--- config.mk ---
export PLATFORM = asap7
export DESIGN_NAME = ultrasonic_ping_scheduler
export DESIGN_NICKNAME = d
export VERILOG_FILES = /design/src/rtl/sensor_pkg.sv /design/src/rtl/echo_sync_edge.sv /design/src/rtl/ultrasonic_ping_scheduler.sv
export SDC_FILE = /design/constraint.sdc
export NUM_CORES = 1
export LEC_CHECK = 0
export ABC_AREA = 0
export BUFFER_PORTS_ARGS = -buffer_cell BUFx2_ASAP7_75t_R
export CAP_MARGIN = 20
export CORE_MARGIN = 1.5
export CORE_UTILIZATION = 62
export CORNER = BC
export CTS_BUF_LIST = BUFx4_ASAP7_75t_R
export CTS_CLUSTER_SIZE = 8
export DETAILED_ROUTE_END_ITERATION = 10
export PLACE_DENSITY = 0.84
export SLEW_MARGIN = 5
export SYNTH_ARGS = -nofsm -noshare
export SYNTH_HDL_FRONTEND = slang
export SYNTH_HIERARCHICAL = 1
export SYNTH_MINIMUM_KEEP_SIZE = 0
export SYNTH_SLANG_ARGS = --single-unit
--- constraint.sdc ---
# times in ps, capacitances in fF
create_clock -name clk -period 339 [get_ports clk]
set_clock_uncertainty 5 [all_clocks]
set_input_delay 33.9 -clock clk [delete_from_list [all_inputs] [get_ports clk]]
set_output_delay 33.9 -clock clk [all_outputs]
set_load 5 [all_outputs]
--- src/rtl/sensor_pkg.sv ---
// Shared definitions for the ultrasonic ranging front end: FSM state
// encoding, clock frequency and the default tick counts derived from it.
package sensor_pkg;

  typedef enum logic [2:0] {
    S_IDLE      = 3'd0,
    S_TRIG      = 3'd1,
    S_WAIT_RISE = 3'd2,
    S_MEASURE   = 3'd3,
    S_HOLDOFF   = 3'd4
  } ping_state_t;

  localparam int unsigned CLK_FREQ_HZ = 12_000_000;

  // Convert a time in microseconds to clk cycles at CLK_FREQ_HZ.
  function automatic int unsigned us_to_ticks(input int unsigned us);
    return (CLK_FREQ_HZ / 1_000_000) * us;
  endfunction

  // Convert a time in milliseconds to clk cycles at CLK_FREQ_HZ.
  function automatic int unsigned ms_to_ticks(input int unsigned ms);
    return (CLK_FREQ_HZ / 1_000) * ms;
  endfunction

  // Sensor timing: 10 us trigger, 60 ms repetition, 25 ms per-phase timeout.
  localparam int unsigned DEF_TRIG_TICKS    = us_to_ticks(10);
  localparam int unsigned DEF_PERIOD_TICKS  = ms_to_ticks(60);
  localparam int unsigned DEF_TIMEOUT_TICKS = ms_to_ticks(25);
  localparam int unsigned DEF_SYNC_STAGES   = 2;

endpackage

--- src/rtl/echo_sync_edge.sv ---
// Multi-flop synchronizer for an asynchronous sensor pin, with the
// synchronized level and single-cycle rise/fall pulses derived from it.
// SYNC_STAGES must be at least 2.
module echo_sync_edge #(
  parameter int unsigned SYNC_STAGES = 2
) (
  input  logic clk,
  input  logic reset,
  input  logic async_in,
  output logic level,
  output logic rise,
  output logic fall
);

  logic [SYNC_STAGES-1:0] sync_q;
  logic                   level_d;

  // Shift the raw pin through the synchronizer and keep a one-cycle-old copy
  // of the last stage for edge detection.
  always_ff @(posedge clk) begin
    if (reset) begin
      sync_q  <= '0;
      level_d <= 1'b0;
    end else begin
      sync_q  <= {sync_q[SYNC_STAGES-2:0], async_in};
      level_d <= sync_q[SYNC_STAGES-1];
    end
  end

  assign level = sync_q[SYNC_STAGES-1];
  assign rise  = level & ~level_d;
  assign fall  = ~level & level_d;

endmodule

--- src/rtl/ultrasonic_ping_scheduler.sv ---
// Ping scheduler for the ultrasonic ranging sensor: issues the trigger,
// times the echo, enforces the repetition period and publishes the width.
//
// Output protocol: width_valid and timeout_err are one-cycle strobes with no
// ready/back-pressure; the consumer must take echo_width in the cycle
// width_valid is high. echo_width holds its value until the next valid ping,
// so a timeout leaves the last good width on the bus. The two strobes are
// mutually exclusive and ping_count advances in the same cycle as either.
module ultrasonic_ping_scheduler
  import sensor_pkg::*;
#(
  parameter int unsigned TRIG_TICKS    = DEF_TRIG_TICKS,
  parameter int unsigned PERIOD_TICKS  = DEF_PERIOD_TICKS,
  parameter int unsigned TIMEOUT_TICKS = DEF_TIMEOUT_TICKS,
  parameter int unsigned SYNC_STAGES   = DEF_SYNC_STAGES
) (
  input  logic        clk,
  input  logic        reset,
  input  logic        enable,
  input  logic        echo_in,
  output logic        trig_out,
  output logic [31:0] echo_width,
  output logic        width_valid,
  output logic        timeout_err,
  output logic        busy,
  output logic [15:0] ping_count,
  output ping_state_t state_dbg
);

  localparam logic [31:0] TRIG_LAST   = 32'(TRIG_TICKS - 1);
  localparam logic [31:0] PERIOD_LAST = 32'(PERIOD_TICKS - 1);
  localparam logic [31:0] TMO_LAST    = 32'(TIMEOUT_TICKS - 1);
  localparam logic [31:0] WIDTH_MAX   = 32'(TIMEOUT_TICKS);

  ping_state_t state, state_next;

  logic        echo_s;
  logic        echo_rise;
  logic        echo_fall;

  // tmo_cnt times the trigger pulse in S_TRIG and the rise wait in S_WAIT_RISE.
  logic [31:0] tmo_cnt;
  logic [31:0] width_cnt;
  logic [31:0] period_cnt;

  // Control decoded by the FSM and applied to the datapath registers.
  logic clr_period;
  logic clr_tmo;
  logic inc_tmo;
  logic start_width;
  logic inc_width;
  logic capture;
  logic timeout_hit;

  echo_sync_edge #(
    .SYNC_STAGES (SYNC_STAGES)
  ) u_echo_sync (
    .clk      (clk),
    .reset    (reset),
    .async_in (echo_in),
    .level    (echo_s),
    .rise     (echo_rise),
    .fall     (echo_fall)
  );

  // State register.
  always_ff @(posedge clk) begin
    if (reset) begin
      state <= S_IDLE;
    end else begin
      state <= state_next;
    end
  end

  // Next-state and datapath control; edge events win over timeouts in the
  // same cycle so a just-in-time echo is still measured.
  always_comb begin
    state_next  = state;
    clr_period  = 1'b0;
    clr_tmo     = 1'b0;
    inc_tmo     = 1'b0;
    start_width = 1'b0;
    inc_width   = 1'b0;
    capture     = 1'b0;
    timeout_hit = 1'b0;
    unique case (state)
      S_IDLE: begin
        if (enable) begin
          state_next = S_TRIG;
          clr_period = 1'b1;
          clr_tmo    = 1'b1;
        end
      end
      S_TRIG: begin
        if (tmo_cnt == TRIG_LAST) begin
          state_next = S_WAIT_RISE;
          clr_tmo    = 1'b1;
        end else begin
          inc_tmo = 1'b1;
        end
      end
      S_WAIT_RISE: begin
        // Only an edge starts a measurement; a level left high by a stuck
        // echo from the previous ping is ignored.
        if (echo_rise) begin
          state_next  = S_MEASURE;
          start_width = 1'b1;
          clr_tmo     = 1'b1;
        end else if (tmo_cnt == TMO_LAST) begin
          state_next  = S_HOLDOFF;
          timeout_hit = 1'b1;
        end else begin
          inc_tmo = 1'b1;
        end
      end
      S_MEASURE: begin
        if (echo_fall) begin
          state_next = S_HOLDOFF;
          capture    = 1'b1;
        end else if (width_cnt == WIDTH_MAX) begin
          state_next  = S_HOLDOFF;
          timeout_hit = 1'b1;
        end else if (echo_s) begin
          inc_width = 1'b1;
        end
      end
      S_HOLDOFF: begin
        // Re-triggering straight from here keeps trigger rises exactly
        // PERIOD_TICKS apart under a steady enable.
        if (period_cnt >= PERIOD_LAST) begin
          if (enable) begin
            state_next = S_TRIG;
            clr_period = 1'b1;
            clr_tmo    = 1'b1;
          end else begin
            state_next = S_IDLE;
          end
        end
      end
      default: begin
        state_next = S_IDLE;
      end
    endcase
  end

  // Phase counters: period from trigger rise, trigger/rise-wait timer, and
  // echo width (which cannot pass WIDTH_MAX, so it never wraps).
  always_ff @(posedge clk) begin
    if (reset) begin
      period_cnt <= '0;
      tmo_cnt    <= '0;
      width_cnt  <= '0;
    end else begin
      if (clr_period) begin
        period_cnt <= '0;
      end else begin
        period_cnt <= period_cnt + 32'd1;
      end

      if (clr_tmo) begin
        tmo_cnt <= '0;
      end else if (inc_tmo) begin
        tmo_cnt <= tmo_cnt + 32'd1;
      end

      if (start_width) begin
        width_cnt <= 32'd1;
      end else if (inc_width) begin
        width_cnt <= width_cnt + 32'd1;
      end
    end
  end

  // Registered outputs: pin levels follow the next state so they change on
  // the same edge as the state register, and strobes fire one cycle after
  // the deciding event.
  always_ff @(posedge clk) begin
    if (reset) begin
      trig_out    <= 1'b0;
      busy        <= 1'b0;
      echo_width  <= '0;
      width_valid <= 1'b0;
      timeout_err <= 1'b0;
      ping_count  <= '0;
    end else begin
      trig_out    <= (state_next == S_TRIG);
      busy        <= (state_next != S_IDLE);
      width_valid <= capture;
      timeout_err <= timeout_hit;
      if (capture) begin
        echo_width <= width_cnt;
      end
      if (capture || timeout_hit) begin
        ping_count <= ping_count + 16'd1;
      end
    end
  end

  assign state_dbg = state;

endmodule
# Yosys cells after proc, flatten, opt, wreduce, memory -nomap -nowiden
# Index checks and enable logic that the tools add are counted.
[totals]
out_inout_bits = 55
reg_bits = 154
wordCells = 70
[op_classes]
eq_ne = 8
n_addsub = 4
n_bitwise = 4
n_reduce_logical = 7
n_mux = 33
magnitude_cmp = 1
[op_table]
columns = ["cell", "count"]
rows = [
  ["$add 32x1->32 const B", 3],
  ["$eq 32x19->1 const B", 2],
  ["$eq 32x7->1 const B", 1],
  ["$ge 32x20->1 const B", 1],
  ["$mux 1", 21],
  ["$mux 3", 7],
  ["$add 16x1->16 const B", 1],
  ["$pmux 3 s5", 1],
  ["$eq 3x1->1 const B", 2],
  ["$eq 3x2->1 const B", 2],
  ["$pmux 1 s2", 3],
  ["$reduce_or 2->1", 3],
  ["$pmux 1 s4", 1],
  ["$eq 3x3->1 const B", 1],
  ["$logic_not 3->1", 1],
  ["$reduce_bool 3->1", 1],
  ["$and 1x1->1", 2],
  ["$not 1->1", 2],
  ["$reduce_bool 2->1", 1],
  ["$logic_or 1x1->1", 1],
]

# Logic depth before layout (Yosys ltp)
# Gate-level depths: netlist (run 1).
[logic_depth]
ltp_word = 6
mapped_depth = 11
ltp_nobuf = 9

# Hierarchy
# Netlist (run 1), hierarchy kept.
[modules_own_cells]
columns = ["module", "cells_per_inst", "instances", "seq_area_each_um2", "area_per_inst_um2"]
rows = [
  ["ultrasonic_ping_scheduler", 792, 1, 44.032, 102.745],
  ["echo_sync_edge", 10, 1, 0.875, 1.502],
]

# Worst setup path after synthesis (run 1)
# Ideal clock, no wire load.
[synth_path]
path_kind = "flip-flop to flip-flop"
start = "register period_cnt[10]"
end = "register period_cnt[31]"
slack_ps = 63.0
stages_incl_launch_ff = 8
t_arrival_ps = 256.1
setup_time_ps = 14.9
path_buffers = 0
synth_period_minus_slack_ps = 276.0
cell_sequence = "DFFHQNx1 OR4x2 OR5x1 OR4x2 OR3x2 OR4x1 XOR2x2 AND2x4"
[synth_between]
elab_chain_cells = 4
word_cells_on_any_way = 5
classes_between = "1 x add/sub; 1 x order compare; 2 x mux; 1 x reduce/logical"
[synth_lines]
columns = ["element", "line_no", "text"]
rows = [
  ["start, declared", "ultrasonic_ping_scheduler.sv:44", "logic [31:0] period_cnt;"],
  ["start signal, assigned", "ultrasonic_ping_scheduler.sv:157", "period_cnt <= period_cnt + 32'd1;"],
  ["$ge 32x20->1", "ultrasonic_ping_scheduler.sv:130", "if (period_cnt >= PERIOD_LAST) begin"],
  ["$mux 1", "ultrasonic_ping_scheduler.sv:130", ""],
  ["$pmux 1 s2", "ultrasonic_ping_scheduler.sv:86", "unique case (state)"],
  ["$reduce_or 2->1 (no line)", "-", ""],
]
# Several ways; a longest one is shown, not always the timed one.
# A chain may end at the register's enable or synchronous reset.

# Worst setup path in the final report (run 1)
[layout_path]
start = "register tmo_cnt[18]"
end = "register tmo_cnt[7]"
[layout_between]
elab_chain_cells = 4
word_cells_on_any_way = 9
classes_between = "2 x eq/ne; 6 x mux; 1 x reduce/logical"
[layout_lines]
columns = ["element", "line_no", "text"]
rows = [
  ["start, declared", "ultrasonic_ping_scheduler.sv:42", "logic [31:0] tmo_cnt;"],
  ["start signal, assigned", "ultrasonic_ping_scheduler.sv:163", "tmo_cnt <= tmo_cnt + 32'd1;"],
  ["$eq 32x7->1 / $eq 32x19->1 (equally long branches)", "ultrasonic_ping_scheduler.sv:95, ultrasonic_ping_scheduler.sv:109", ""],
  ["$mux 1, on equally long branches", "ultrasonic_ping_scheduler.sv:95, ultrasonic_ping_scheduler.sv:109", ""],
  ["$pmux 1 s4 / $mux 1 (equally long branches)", "ultrasonic_ping_scheduler.sv:86, ultrasonic_ping_scheduler.sv:105", ""],
  ["$reduce_or 2->1 (no line) / $pmux 1 s2 (equally long branches)", "-", ""],
]
# Several ways; a longest one is shown, not always the timed one.

==> results of run 1 <==
[final cells by class]
class,instances,area [sq um]
clock buffer,19,1.94
inverter,111,4.90
multi-input combinational,499,51.6
sequential,154,44.9
tap,94,2.74
timing repair buffer,67,4.97
clock inverter,12,0.773
fill,835,51.9
[cells by family (layout without fill, tap and decap cells)]
| family | after synthesis | in the layout | synth area share |
|---|---|---|---|
| and+or+nand+nor | 308 | 308 | 0.276 |
| AOI/OAI and AO/OA | 163 | 163 | 0.176 |
| buffers and inverters | 149 | 209 | 0.0738 |
| DFF | 154 | 154 | 0.431 |
| xor gates and xnor gates | 28 | 28 | 0.0431 |
[layer usage]
metal,share of wire,routed length [um]
M7,0,0
M4,0.083,152
M2,0.39,708
M3,0.51,925
M6,0,0
M5,0.020,36
[metrics by stage]
step | total power [W] | hold WS [ps]
6_report | 0.00111 | 7.18
3_3_place_gp | 0.000751 | 28.0
5_1_grt | 0.00114 | 3.60
4_1_cts | 0.00112 | 3.56
2_1_floorplan | 0.000747 | 24.1
3_5_place_dp | 0.000751 | 28.0
[worst min path at each step]
stage                     slack [ps]  depth (start not counted)                     to
after floorplan                   24                          1    u_echo_sync/level_d
after global placement            28                          1  u_echo_sync/sync_q[1]
after detailed placement          28                          1  u_echo_sync/sync_q[1]
after CTS                          4                          3    u_echo_sync/level_d
after global routing               4                          3    u_echo_sync/level_d
final                              7                          3    u_echo_sync/level_d
[sequential cells by signal, indices dropped and copies added (netlist names)]
register	flops
busy	1
echo_width	32
period_cnt	32
ping_count	16
state_dbg	3
timeout_err	1
tmo_cnt	32
trig_out	1
u_echo_sync/level_d	1
u_echo_sync/sync_q	2
width_cnt	32
width_valid	1
[worst max-delay path, cell delays in order, from the launching register on]
cell      delay (ps)
DFFHQNx1          57
OR4x1             31
OR4x1             34
OR3x1             30
AOI22x1           42
OR4x1             31
XOR2x2            28
AND2x2            14
[where the power goes]
part | internal, W | leakage, nW | switching, W
combinational | 0.0000119 | 45.4 | 0.0000257
clock | 0.000146 | 1.92 | 0.000240
sequential | 0.000685 | 25.4 | 0.00000349
total | 0.000843 | 72.7 | 0.000269
[placed cells by master (no fill, tap or decap), types with 8 or more instances in the layout]
cell,n
DFFHQNx1,154
INVx1,110
AND3x1,72
BUFx2,61
AO21x1,55
OA211x2,51
OR3x1,44
NAND2x1,41
OAI21x1,31
OR4x1,30
AND2x2,29
AND4x1,21
NOR2x1,21
OR2x2,20
BUFx4,19
XNOR2x2,16
XOR2x2,12
OR5x1,10
INVx2,8
==> parameters.txt, run 1 <==
Parameter                              Value

Critical path
  Origin of the worst setup path ... tmo_cnt[18]
  Critical-path maximum fanout ... 16
  Startpoint Class ... register
  Worst Setup End Kind ... register
  Critical Path AT ... 326 ps
  Endpoint of the worst-slack reg-to-reg timing path ... tmo_cnt[7]
  Worst setup path endpoint ... tmo_cnt[7]
  Worst Reg-to-Reg Cells ... 7
  Worst R2R Setup Slack ... ~55 ps
  Startpoint of the worst register-to-register path ... tmo_cnt[18]
  Category of the critical setup timing path ... reg -> reg
  Crit path required time ... 381 ps

Clocking
  Depth of the CTS H-tree ... 4
  Library cell used as clock root buffer ... BUFx4
  Clock slew at reported path FFs ... approximately 19 ps
  Clk buf depth ... 2
  Resize count post-CTS ... 0
  Number of buffers created by CTS ... 17
  Clock tree from TritonCTS ... done
  Num Clock Sinks ... ~150
  Post-CTS setup repair buffer count ... 0
  Worst-skew pair later-pin latency ... between 50 and 60 ps
  Number of buffers inserted by hold repair at cts ... 3

GRT
  M2 Resource Use GR ... 0.194
  Total global-route track usage ... 0.0863
  First-pass GRT wire length ... 3020 um
  Vias in the first global route ... around 6,600
  Final global-route overflow total ... 0
  Routing layer with the top usage in global route ... M2
  Pin count of the biggest net entering global routing ... 57
  M4 layer usage reported by global route ... 0.0274
  M3 demand-to-capacity share in global routing ... 0.174

Final layout
  Layout overhead on the synthesized area ... 7.31%
  Antenna Cells ... 0
  Total Nets Final ... 854
  Utilization after layout ... 0.683
  Fraction of layout cells with a size suffix above 1 ... 0.289
  Number of cells in the finished layout apart from fillers ... 956
  Design Area, Final ... 112 sq um

Routing
  Per-cell via count in the routed design ... between 7 and 8
  Average routed wire per standard cell ... 1.91 um
  Post-route ant nets ... 0
  DRT Pass-1 Iters ... 4
  Total Routed Length ... 1820 um
  Total vias in the final route ... 7,032
  Residual DRC count ... 0
  DR iter-0 viols ... ~140

Synthesis
  Syn nets ... slightly above 800
  Most area-consuming cells after synthesis ... DFFHQNx1 (43%), AND3x1 (6.0%), OA211x2 (5.7%)
  Most common library cells after synthesis ... DFFHQNx1 (154), INVx1 (110), AND3x1 (72), AO21x1 (55), OA211x2 (51)
  Library cells used by synthesis ... 36
  Cell type contributing the most total cell area after synthesis ... DFFHQNx1
  Number of flip-flops and latches in the synthesized netlist ... 154
  Post-synthesis cell area ... 104 sq um
  Top flip-flop cell by instance count after synthesis ... DFFHQNx1
  Most instantiated library cell after synthesis ... DFFHQNx1
  Area share of the largest cell type after synthesis ... 0.431
  Average cell area after synthesis ... 0.130 sq um
  Async SR Flop Fraction ... 0
  Share of synthesized area occupied by flip-flops and latches ... 0.431
  Cells after Synth ... 802
  Total number of yosys warnings ... 33

Place
  Detailed-placement wirelength estimate ... roughly 1300 um
  GPL Wtd Cong ... between 0.5 and 0.6
  Dpl cell area ... 109 sq um
  DP Cell Count ... 922
  Post-Place Worst Slack ... 53.8 ps
  Buffers added on ports ... 58

Die
  Die height ... 16.0 um
  Overall die width ... 16.0 um
  Total number of placement rows ... 47
  Effective utilization at floorplan ... 0.637
  Overall die area ... 255 sq um
  Floorplan Core Area ... 164 sq um
  I/O pin count ... 59

Timing
  Slew @ Worst Pin ... 150 ps
  Setup violations, final ... 0
  Final slew viol count ... 0
  Time the worst path needs with I/O delays and setup ... 284 ps
  Share of the clock period used by the worst path ... 0.837
  Unrepaired setup endpoints after global routing ... no
  Final total negative setup slack ... 0 ps
  Highest Clock Rate ... 3520 MHz
  Headroom to the max-slew limit ... 0.530
  Total count of hold-check failures in the final report ... 0
  Final setup slack of the worst path ... 55.3 ps

Power and ir drop
  VDD IR max ... 0.00247 V
  Reported leakage power ... 72.7 nW
  Ratio of total power to cell area ... 9940 nW/um^2

Worst hold path
  Launch point of the worst hold path ... reset
  Hold Crit Class ... in -> reg

Run
  Max-cap violation count ... 0

Run status
  Outcome ... finished, final reports clean
Power figures use the tool's default switching activity.
==> run 2, diff against run 1 <==
--- a/config.mk
+++ b/config.mk
@@ -5,16 +5,16 @@
 export SDC_FILE = /design/constraint.sdc
 export NUM_CORES = 1
 export LEC_CHECK = 0
-export ABC_AREA = 0
+export ABC_AREA = 1
 export BUFFER_PORTS_ARGS = -buffer_cell BUFx2_ASAP7_75t_R
 export CAP_MARGIN = 20
 export CORE_MARGIN = 1.5
-export CORE_UTILIZATION = 62
+export CORE_UTILIZATION = 57
 export CORNER = BC
 export CTS_BUF_LIST = BUFx4_ASAP7_75t_R
 export CTS_CLUSTER_SIZE = 8
 export DETAILED_ROUTE_END_ITERATION = 10
-export PLACE_DENSITY = 0.84
+export PLACE_DENSITY = 0.8
 export SLEW_MARGIN = 5
 export SYNTH_ARGS = -nofsm -noshare
 export SYNTH_HDL_FRONTEND = slang
==> constraint.sdc (replaced) <==
# times in ps, capacitances in fF
create_clock -name clk -period 230 [get_ports clk]
set_clock_uncertainty 5 [all_clocks]
set_input_delay 23 -clock clk [delete_from_list [all_inputs] [get_ports clk]]
set_output_delay 23 -clock clk [all_outputs]
set_load 5 [all_outputs]
==> run 2 against run 1 <==
Sequential share of layout area decreased by 11 points; worst hold slack improved by 5.0 ps; maximum frequency increased by 26%; flip-flop and latch count unchanged; critical path type unchanged; final cell count increased by 49%; largest cell class unchanged; via count increased by 32%.
==> parameters.txt, run 2 <==
Parameter                              Value

Place
  GPL Wtd Cong ... between 0.6 and 0.7
  Detailed-placement wirelength estimate ... 1890 um
  Buffers added on ports ... 58
  Post-Place Worst Slack ... -0.671 ps
  DP Cell Count ... between 1,000 and 1,500

Critical path
  Category of the critical setup timing path ... reg -> reg
  Origin of the worst setup path ... tmo_cnt[7]
  Startpoint of the worst register-to-register path ... tmo_cnt[7]
  Cell chain of the critical path ... NAND2x2, NOR2x1, NAND2x2, NOR2x1, NAND2x1, OAI21x1, NAND2x2, BUFx6f, NAND2x1, XOR2x2, NOR2x1
  Crit path required time ... 271 ps
  Worst Setup End Kind ... register
  Slowest cell on the critical path ... DFFHQNx2
  Crit path largest cell delay ... 54 ps
  Critical-path maximum fanout ... 7
  Critical Path AT ... 265 ps
  Startpoint Class ... register

Power and ir drop
  Total design power ... 0.00177 W
  Ratio of total power to cell area ... 11,300 nW/um^2
  VDD IR max ... about 0.0047 V
  Reported leakage power ... roughly 110 nW

Routing
  Per-cell via count in the routed design ... 6.54
  DR iter-0 viols ... 137
  Post-route ant nets ... 0
  Residual DRC count ... 0
  Total vias in the final route ... between 9,000 and 10,000
  DRT Pass-1 Iters ... 4
  Average routed wire per standard cell ... approximately 1.7 um
  Total Routed Length ... 2410 um

Synthesis
  Library cells used by synthesis ... 33
  Area share of the largest cell type after synthesis ... 0.324
  Fraction of the mapped netlist area in compound gates ... 0.164
  Simple-gate share of the synthesized area ... 0.378
  Cells after Synth ... 1,152
  Xor/xnor cell area share of the yosys netlist ... 0.0441
  Most area-consuming cells after synthesis ... DFFHQNx1 (32%), NOR2x1 (8.7%), NAND2x1 (8.6%)
  Total number of yosys warnings ... 33
  Average cell area after synthesis ... 0.120 sq um
  Number of flip-flops and latches in the synthesized netlist ... about 150
  Combinational family with the most area after synthesis ... simple AND/OR/NAND/NOR gates
  Share of synthesized area occupied by flip-flops and latches ... 0.324
  Cell type contributing the most total cell area after synthesis ... DFFHQNx1
  Most instantiated library cell after synthesis ... INVx1
  Post-synthesis cell area ... between 100 and 150 sq um
  Syn nets ... 1,156
  Top flip-flop cell by instance count after synthesis ... DFFHQNx1
  Most common library cells after synthesis ... INVx1 (165), DFFHQNx1 (154), NOR2x1 (138), NAND2x1 (137), OA21x2 (92)
  Synthesized-area fraction occupied by adder cells ... 0
  Async SR Flop Fraction ... 0

GRT
  First-pass GRT wire length ... between 3000 and 4000 um
  Total global-route track usage ... 0.0860
  Pin count of the biggest net entering global routing ... 33
  Final global-route overflow total ... 0
  Vias in the first global route ... 8,741

Clocking
  Worst-skew pair later-pin latency ... slightly below 60 ps
  Clk buf depth ... 2
  Number of buffers created by CTS ... 17
  Library cell used as clock root buffer ... BUFx4
  Num Clock Sinks ... 154
  Depth of the CTS H-tree ... 4
  Clock slew at reported path FFs ... 21 ps
  Clock tree from TritonCTS ... done

Run status
  Outcome ... finished, final reports clean

Final layout
  Leading cell type in the layout, fill and taps excluded ... INVx1
  Total Nets Final ... around 1,300
  Antenna Cells ... 0
  Commonest cells after routing, fill and taps aside ... INVx1 (165), DFFHQNx1 (153), NOR2x1 (138), NAND2x1 (136), OA21x2 (92)
  Layout overhead on the synthesized area ... 12.4%
  FILL cells ... around 1,200
  Fraction of layout cells with a size suffix above 1 ... 0.345
  Utilization after layout ... 0.651
  Number of cells in the finished layout apart from fillers ... 1,423

Timing
  Unrepaired setup endpoints after global routing ... yes
  Time the worst path needs with I/O delays and setup ... 224 ps
  Highest Clock Rate ... between 4000 and 5000 MHz
  Final setup slack of the worst path ... 5.61 ps
  Headroom to the max-slew limit ... 0.751
  Share of the clock period used by the worst path ... 0.976
  Setup violations, final ... 0
  Slew @ Worst Pin ... approximately 80 ps
  Final slew viol count ... 0
  Total count of hold-check failures in the final report ... 0

Die
  I/O pin count ... 59
  Effective utilization at floorplan ... 0.579
  Overall die area ... 346 sq um
  Total number of placement rows ... 57
  Overall die width ... 18.6 um
  Floorplan Core Area ... 239 sq um
  Die height ... 18.6 um

Run
  Max-cap violation count ... 0

Worst hold path
  Launch point of the worst hold path ... reset
  Hold Crit Class ... in -> reg
run 2: cell types whose count changed in the layout (fill, tap and decap cells not counted), sizes merged, moves of 44 or more:
cell and delta:
INV +69, AO21 -44, NAND2 +112, OA211 -51, NOR2 +129, BUF +99, AOI21 +57, OR3 -48
OA21 +86
run 2: worst paths after layout:
check / to / slack (ps) / cells after the start
setup / recovery: tmo_cnt[3] / 6 / 11
hold / removal: trig_out / 12 / 4
setup reg to reg: tmo_cnt[3] / 6 / 11
hold reg to reg: u_echo_sync/sync_q[1] / 25 / 1
run 2: metrics by stage:
| step | TNS (ps) | hold WS, ps | area, sq um |
|---|---|---|---|
| 6_report | 0 | 12.1 | 156 |
| 4_1_cts | 0 | 9.14 | 154 |
| 5_1_grt | -8.50 | 10.1 | 156 |
| 2_1_floorplan | 0 | 13.2 | 139 |
| 3_5_place_dp | -0.671 | 28.8 | 150 |
| 3_3_place_gp | 0 | 28.2 | 150 |
run 2: cell families after synthesis:
| logic type | Yosys count |
|---|---|
| buffers and inverters | 222 |
| XOR/XNOR | 38 |
| AND/OR/NAND/NOR | 529 |
| flip-flops | 154 |
| AO/OA/AOI/OAI | 209 |
run 2: layout make-up:
cell class / instances / area, sq um / share of cell area
multi-input cells: 776 / 81.5 / 0.523
clock buffers: 18 / 1.84 / 0.0118
well taps: 114 / 3.32 / 0.0213
inverters: 180 / 8.19 / 0.0526
repair buffers: 167 / 14.3 / 0.0916
flip-flops and latches: 154 / 44.9 / 0.288
clock inverters: 14 / 1.84 / 0.0118
run 2: critical path, delay by kind of cell (launching register included):
| family | cells | cell delay, ps |
|---|---|---|
| compound gates | 1 | 15 |
| xor+xnor | 1 | 22 |
| buf+inv | 1 | 19 |
| flops | 1 | 54 |
| simple gates | 8 | 97 |
run 2: per-layer routing:
layer	wire (um)	vias up	track usage
M3	1230	346	0.183
M4	167	56	0.0180
M6	0	0	0
M1	-	3928	-
M7	0	-	0
M2	973	4982	0.198
M5	40	0	0.0177
run 2: timing repair:
item | in CTS | in global routing
pin swaps | 0 | 9
gates resized for setup | 1 | 4
hold endpoints to repair | 5 | 0
hold buffers | 7 | 0
cloned | 0 | 0
setup buffers | 0 | 13
endpoints found under the setup margin | 1 | 8
run 2: where the power goes:
| group | internal, W | switching (W) | total [W] |
|---|---|---|---|
| sequential | 0.00101 | 0.00000370 | 0.00101 |
| combinational | 0.0000326 | 0.0000613 | 0.0000939 |
| clock | 0.000235 | 0.000429 | 0.000664 |
| total | 0.00127 | 0.000494 | 0.00177 |
==> run 3, diff against run 2 <==
--- a/config.mk
+++ b/config.mk
@@ -9,12 +9,12 @@
 export BUFFER_PORTS_ARGS = -buffer_cell BUFx2_ASAP7_75t_R
 export CAP_MARGIN = 20
 export CORE_MARGIN = 1.5
-export CORE_UTILIZATION = 57
+export CORE_UTILIZATION = 55
 export CORNER = BC
 export CTS_BUF_LIST = BUFx4_ASAP7_75t_R
 export CTS_CLUSTER_SIZE = 8
 export DETAILED_ROUTE_END_ITERATION = 10
-export PLACE_DENSITY = 0.8
+export PLACE_DENSITY = 0.78
 export SLEW_MARGIN = 5
 export SYNTH_ARGS = -nofsm -noshare
 export SYNTH_HDL_FRONTEND = slang
==> run 3 against run 2 <==
Routed wire length increased by 3.7%; non-clock buffer count increased by 18; critical path type unchanged; total power up 1.7%; sequential share of layout area decreased by 0.36 points; final area rose by 1.5%; worst hold slack worse by 5.1 ps.
==> parameters.txt, run 3 (same netlist as run 2, synthesis figures left out) <==
Parameter                              Value

GRT
  First-pass GRT wire length ... a little over 4000 um
  Vias in the first global route ... 8,793
  Final global-route overflow total ... 0
  Pin count of the biggest net entering global routing ... 27
  Total global-route track usage ... 0.0838

Routing
  Post-route ant nets ... 0
  DR iter-0 viols ... 151
  Residual DRC count ... 0
  DRT Pass-1 Iters ... 4
  Total vias in the final route ... 9,478
  Per-cell via count in the routed design ... 6.57
  Average routed wire per standard cell ... between 1.5 and 2 um
  Total Routed Length ... 2500 um

Place
  DP Cell Count ... 1,386
  Detailed-placement wirelength estimate ... slightly below 2000 um
  Dpl cell area ... 151 sq um
  Buffers added on ports ... a little under 60
  GPL Wtd Cong ... 0.601

Power and ir drop
  Total design power ... 0.00180 W
  Sequential group share of total power ... 0.562
  Reported leakage power ... 110 nW
  Cell internal power dissipation ... 0.00128 W
  VDD IR max ... 0.00700 V
  Ratio of total power to cell area ... approximately 11,000 nW/um^2
  Net switching power ... 0.000519 W
  Clock share of power ... 0.383
  Switching share of power ... 0.289
  Fraction of power consumed by combinational cells ... 0.055

Die
  I/O pin count ... 59
  Overall die width ... 18.9 um
  Die height ... 18.9 um
  Overall die area ... 356 sq um
  Floorplan Core Area ... 248 sq um
  Total number of placement rows ... 58
  Effective utilization at floorplan ... 0.559

Critical path
  Worst R2R Setup Slack ... 4 ps
  Crit path required time ... 272 ps
  Cell chain of the critical path ... NAND2x1, NOR2x1, AND2x2, NAND2x1, OAI21x1, NOR2x2, BUFx3, BUFx3, OAI21x1, AOI21x1
  Startpoint Class ... register
  Category of the critical setup timing path ... reg -> reg
  Critical-path maximum fanout ... 7
  Worst Setup End Kind ... register
  Slowest cell on the critical path ... DFFHQNx1
  Crit path largest cell delay ... 52 ps
  Critical Path AT ... 267 ps

Clocking
  Library cell used as clock root buffer ... BUFx4
  Clock slew at reported path FFs ... 23 ps
  Depth of the CTS H-tree ... 4
  Clock tree from TritonCTS ... done
  Number of buffers created by CTS ... 17
  Num Clock Sinks ... roughly 150
  Worst-skew pair later-pin latency ... 59 ps
  Clk buf depth ... 2

Final layout
  Number of cells in the finished layout apart from fillers ... ~1,400
  Layout overhead on the synthesized area ... 14.1%
  Commonest cells after routing, fill and taps aside ... INVx1 (165), DFFHQNx1 (147), NOR2x1 (137), NAND2x1 (135), BUFx3 (109)
  Leading cell type in the layout, fill and taps excluded ... INVx1
  Total Nets Final ... 1,318
  Antenna Cells ... 0
  Fraction of layout cells with a size suffix above 1 ... 0.359
  Design Area, Final ... roughly 160 sq um

Worst hold path
  Hold Crit Class ... in -> reg

Timing
  Headroom to the max-slew limit ... 0.813
  Share of the clock period used by the worst path ... 0.981
  Final slew viol count ... 0
  Final total negative setup slack ... 0 ps
  Hold slack final ... 7.03 ps
  Time the worst path needs with I/O delays and setup ... 226 ps
  Total count of hold-check failures in the final report ... 0
  Highest Clock Rate ... 4430 MHz
  Setup violations, final ... 0
  Slew @ Worst Pin ... 60.0 ps

Run
  Max-cap violation count ... 0

Run status
  Outcome ... finished, final reports clean
run 3: cell count changes in the layout (fill, tap and decap cells not counted), sizes merged:
cell / change
BUF: +17
CKINVDC: +1
run 3: per-stage QoR:
stage	utilization	setup WS [ps]
6_report	0.638	4.46
5_1_grt	0.638	-0.0455
4_1_cts	0.630	0.458
3_5_place_dp	0.611	-3.59
3_3_place_gp	0.611	1.44
2_1_floorplan	-	3.74
run 3: final cells by class:
| cell class | count | area (sq um) |
|---|---|---|
| Clock buffer | 17 | 1.74 |
| Clock inverter | 15 | 2.25 |
| Fill cell | 1333 | 89.6 |
| Inverter | 180 | 8.19 |
| Multi-Input combinational cell | 776 | 81.4 |
| Sequential cell | 154 | 45.0 |
| Tap cell | 116 | 3.38 |
| Timing Repair Buffer | 185 | 16.1 |
run 3: worst paths after layout:
check,start,to,cells after the start
worst max-delay path,width_cnt[26],width_cnt[31],10
worst min-delay path,echo_in,u_echo_sync/sync_q[0],6
worst max register to register,width_cnt[26],width_cnt[31],10
worst min register to register,u_echo_sync/sync_q[0],u_echo_sync/sync_q[1],1
run 3: critical path: cells and delay by family, from the launching register on:
| kind | cells | cell delay, ps |
|---|---|---|
| AND/OR/NAND/NOR | 5 | 73 |
| flip-flops | 1 | 52 |
| buffers and inverters | 2 | 43 |
| AO/OA/AOI/OAI | 3 | 35 |
run 3: what timing repair did:
action | 4_1_cts | 5_1_grt
setup buffers | 1 | 19
setup endpoints to repair | 1 | 48
hold buffers | 5 | 0
endpoints found under the hold margin | 4 | 0
pin swaps | 0 | 7
gates cloned | 0 | 0
resized for setup | 2 | 10
run 3: power by group through the flow:
stage / clock network, W / registers [W] / logic (W)
floorplan: 0 / 0.00105 / 0.0000728
global placement: 0 / 0.00105 / 0.0000847
detailed placement: 0 / 0.00105 / 0.0000856
CTS: 0.000695 / 0.00101 / 0.0000878
global route: 0.000723 / 0.00101 / 0.000102
finish: 0.000688 / 0.00101 / 0.0000982
run 3: layer usage:
metal / wire length, um / track usage
M2: 986 / 0.186
M3: 1310 / 0.183
M4: 155 / 0.0166
M5: 47 / 0.0180
M6: 0 / 0
M7: 0 / 0
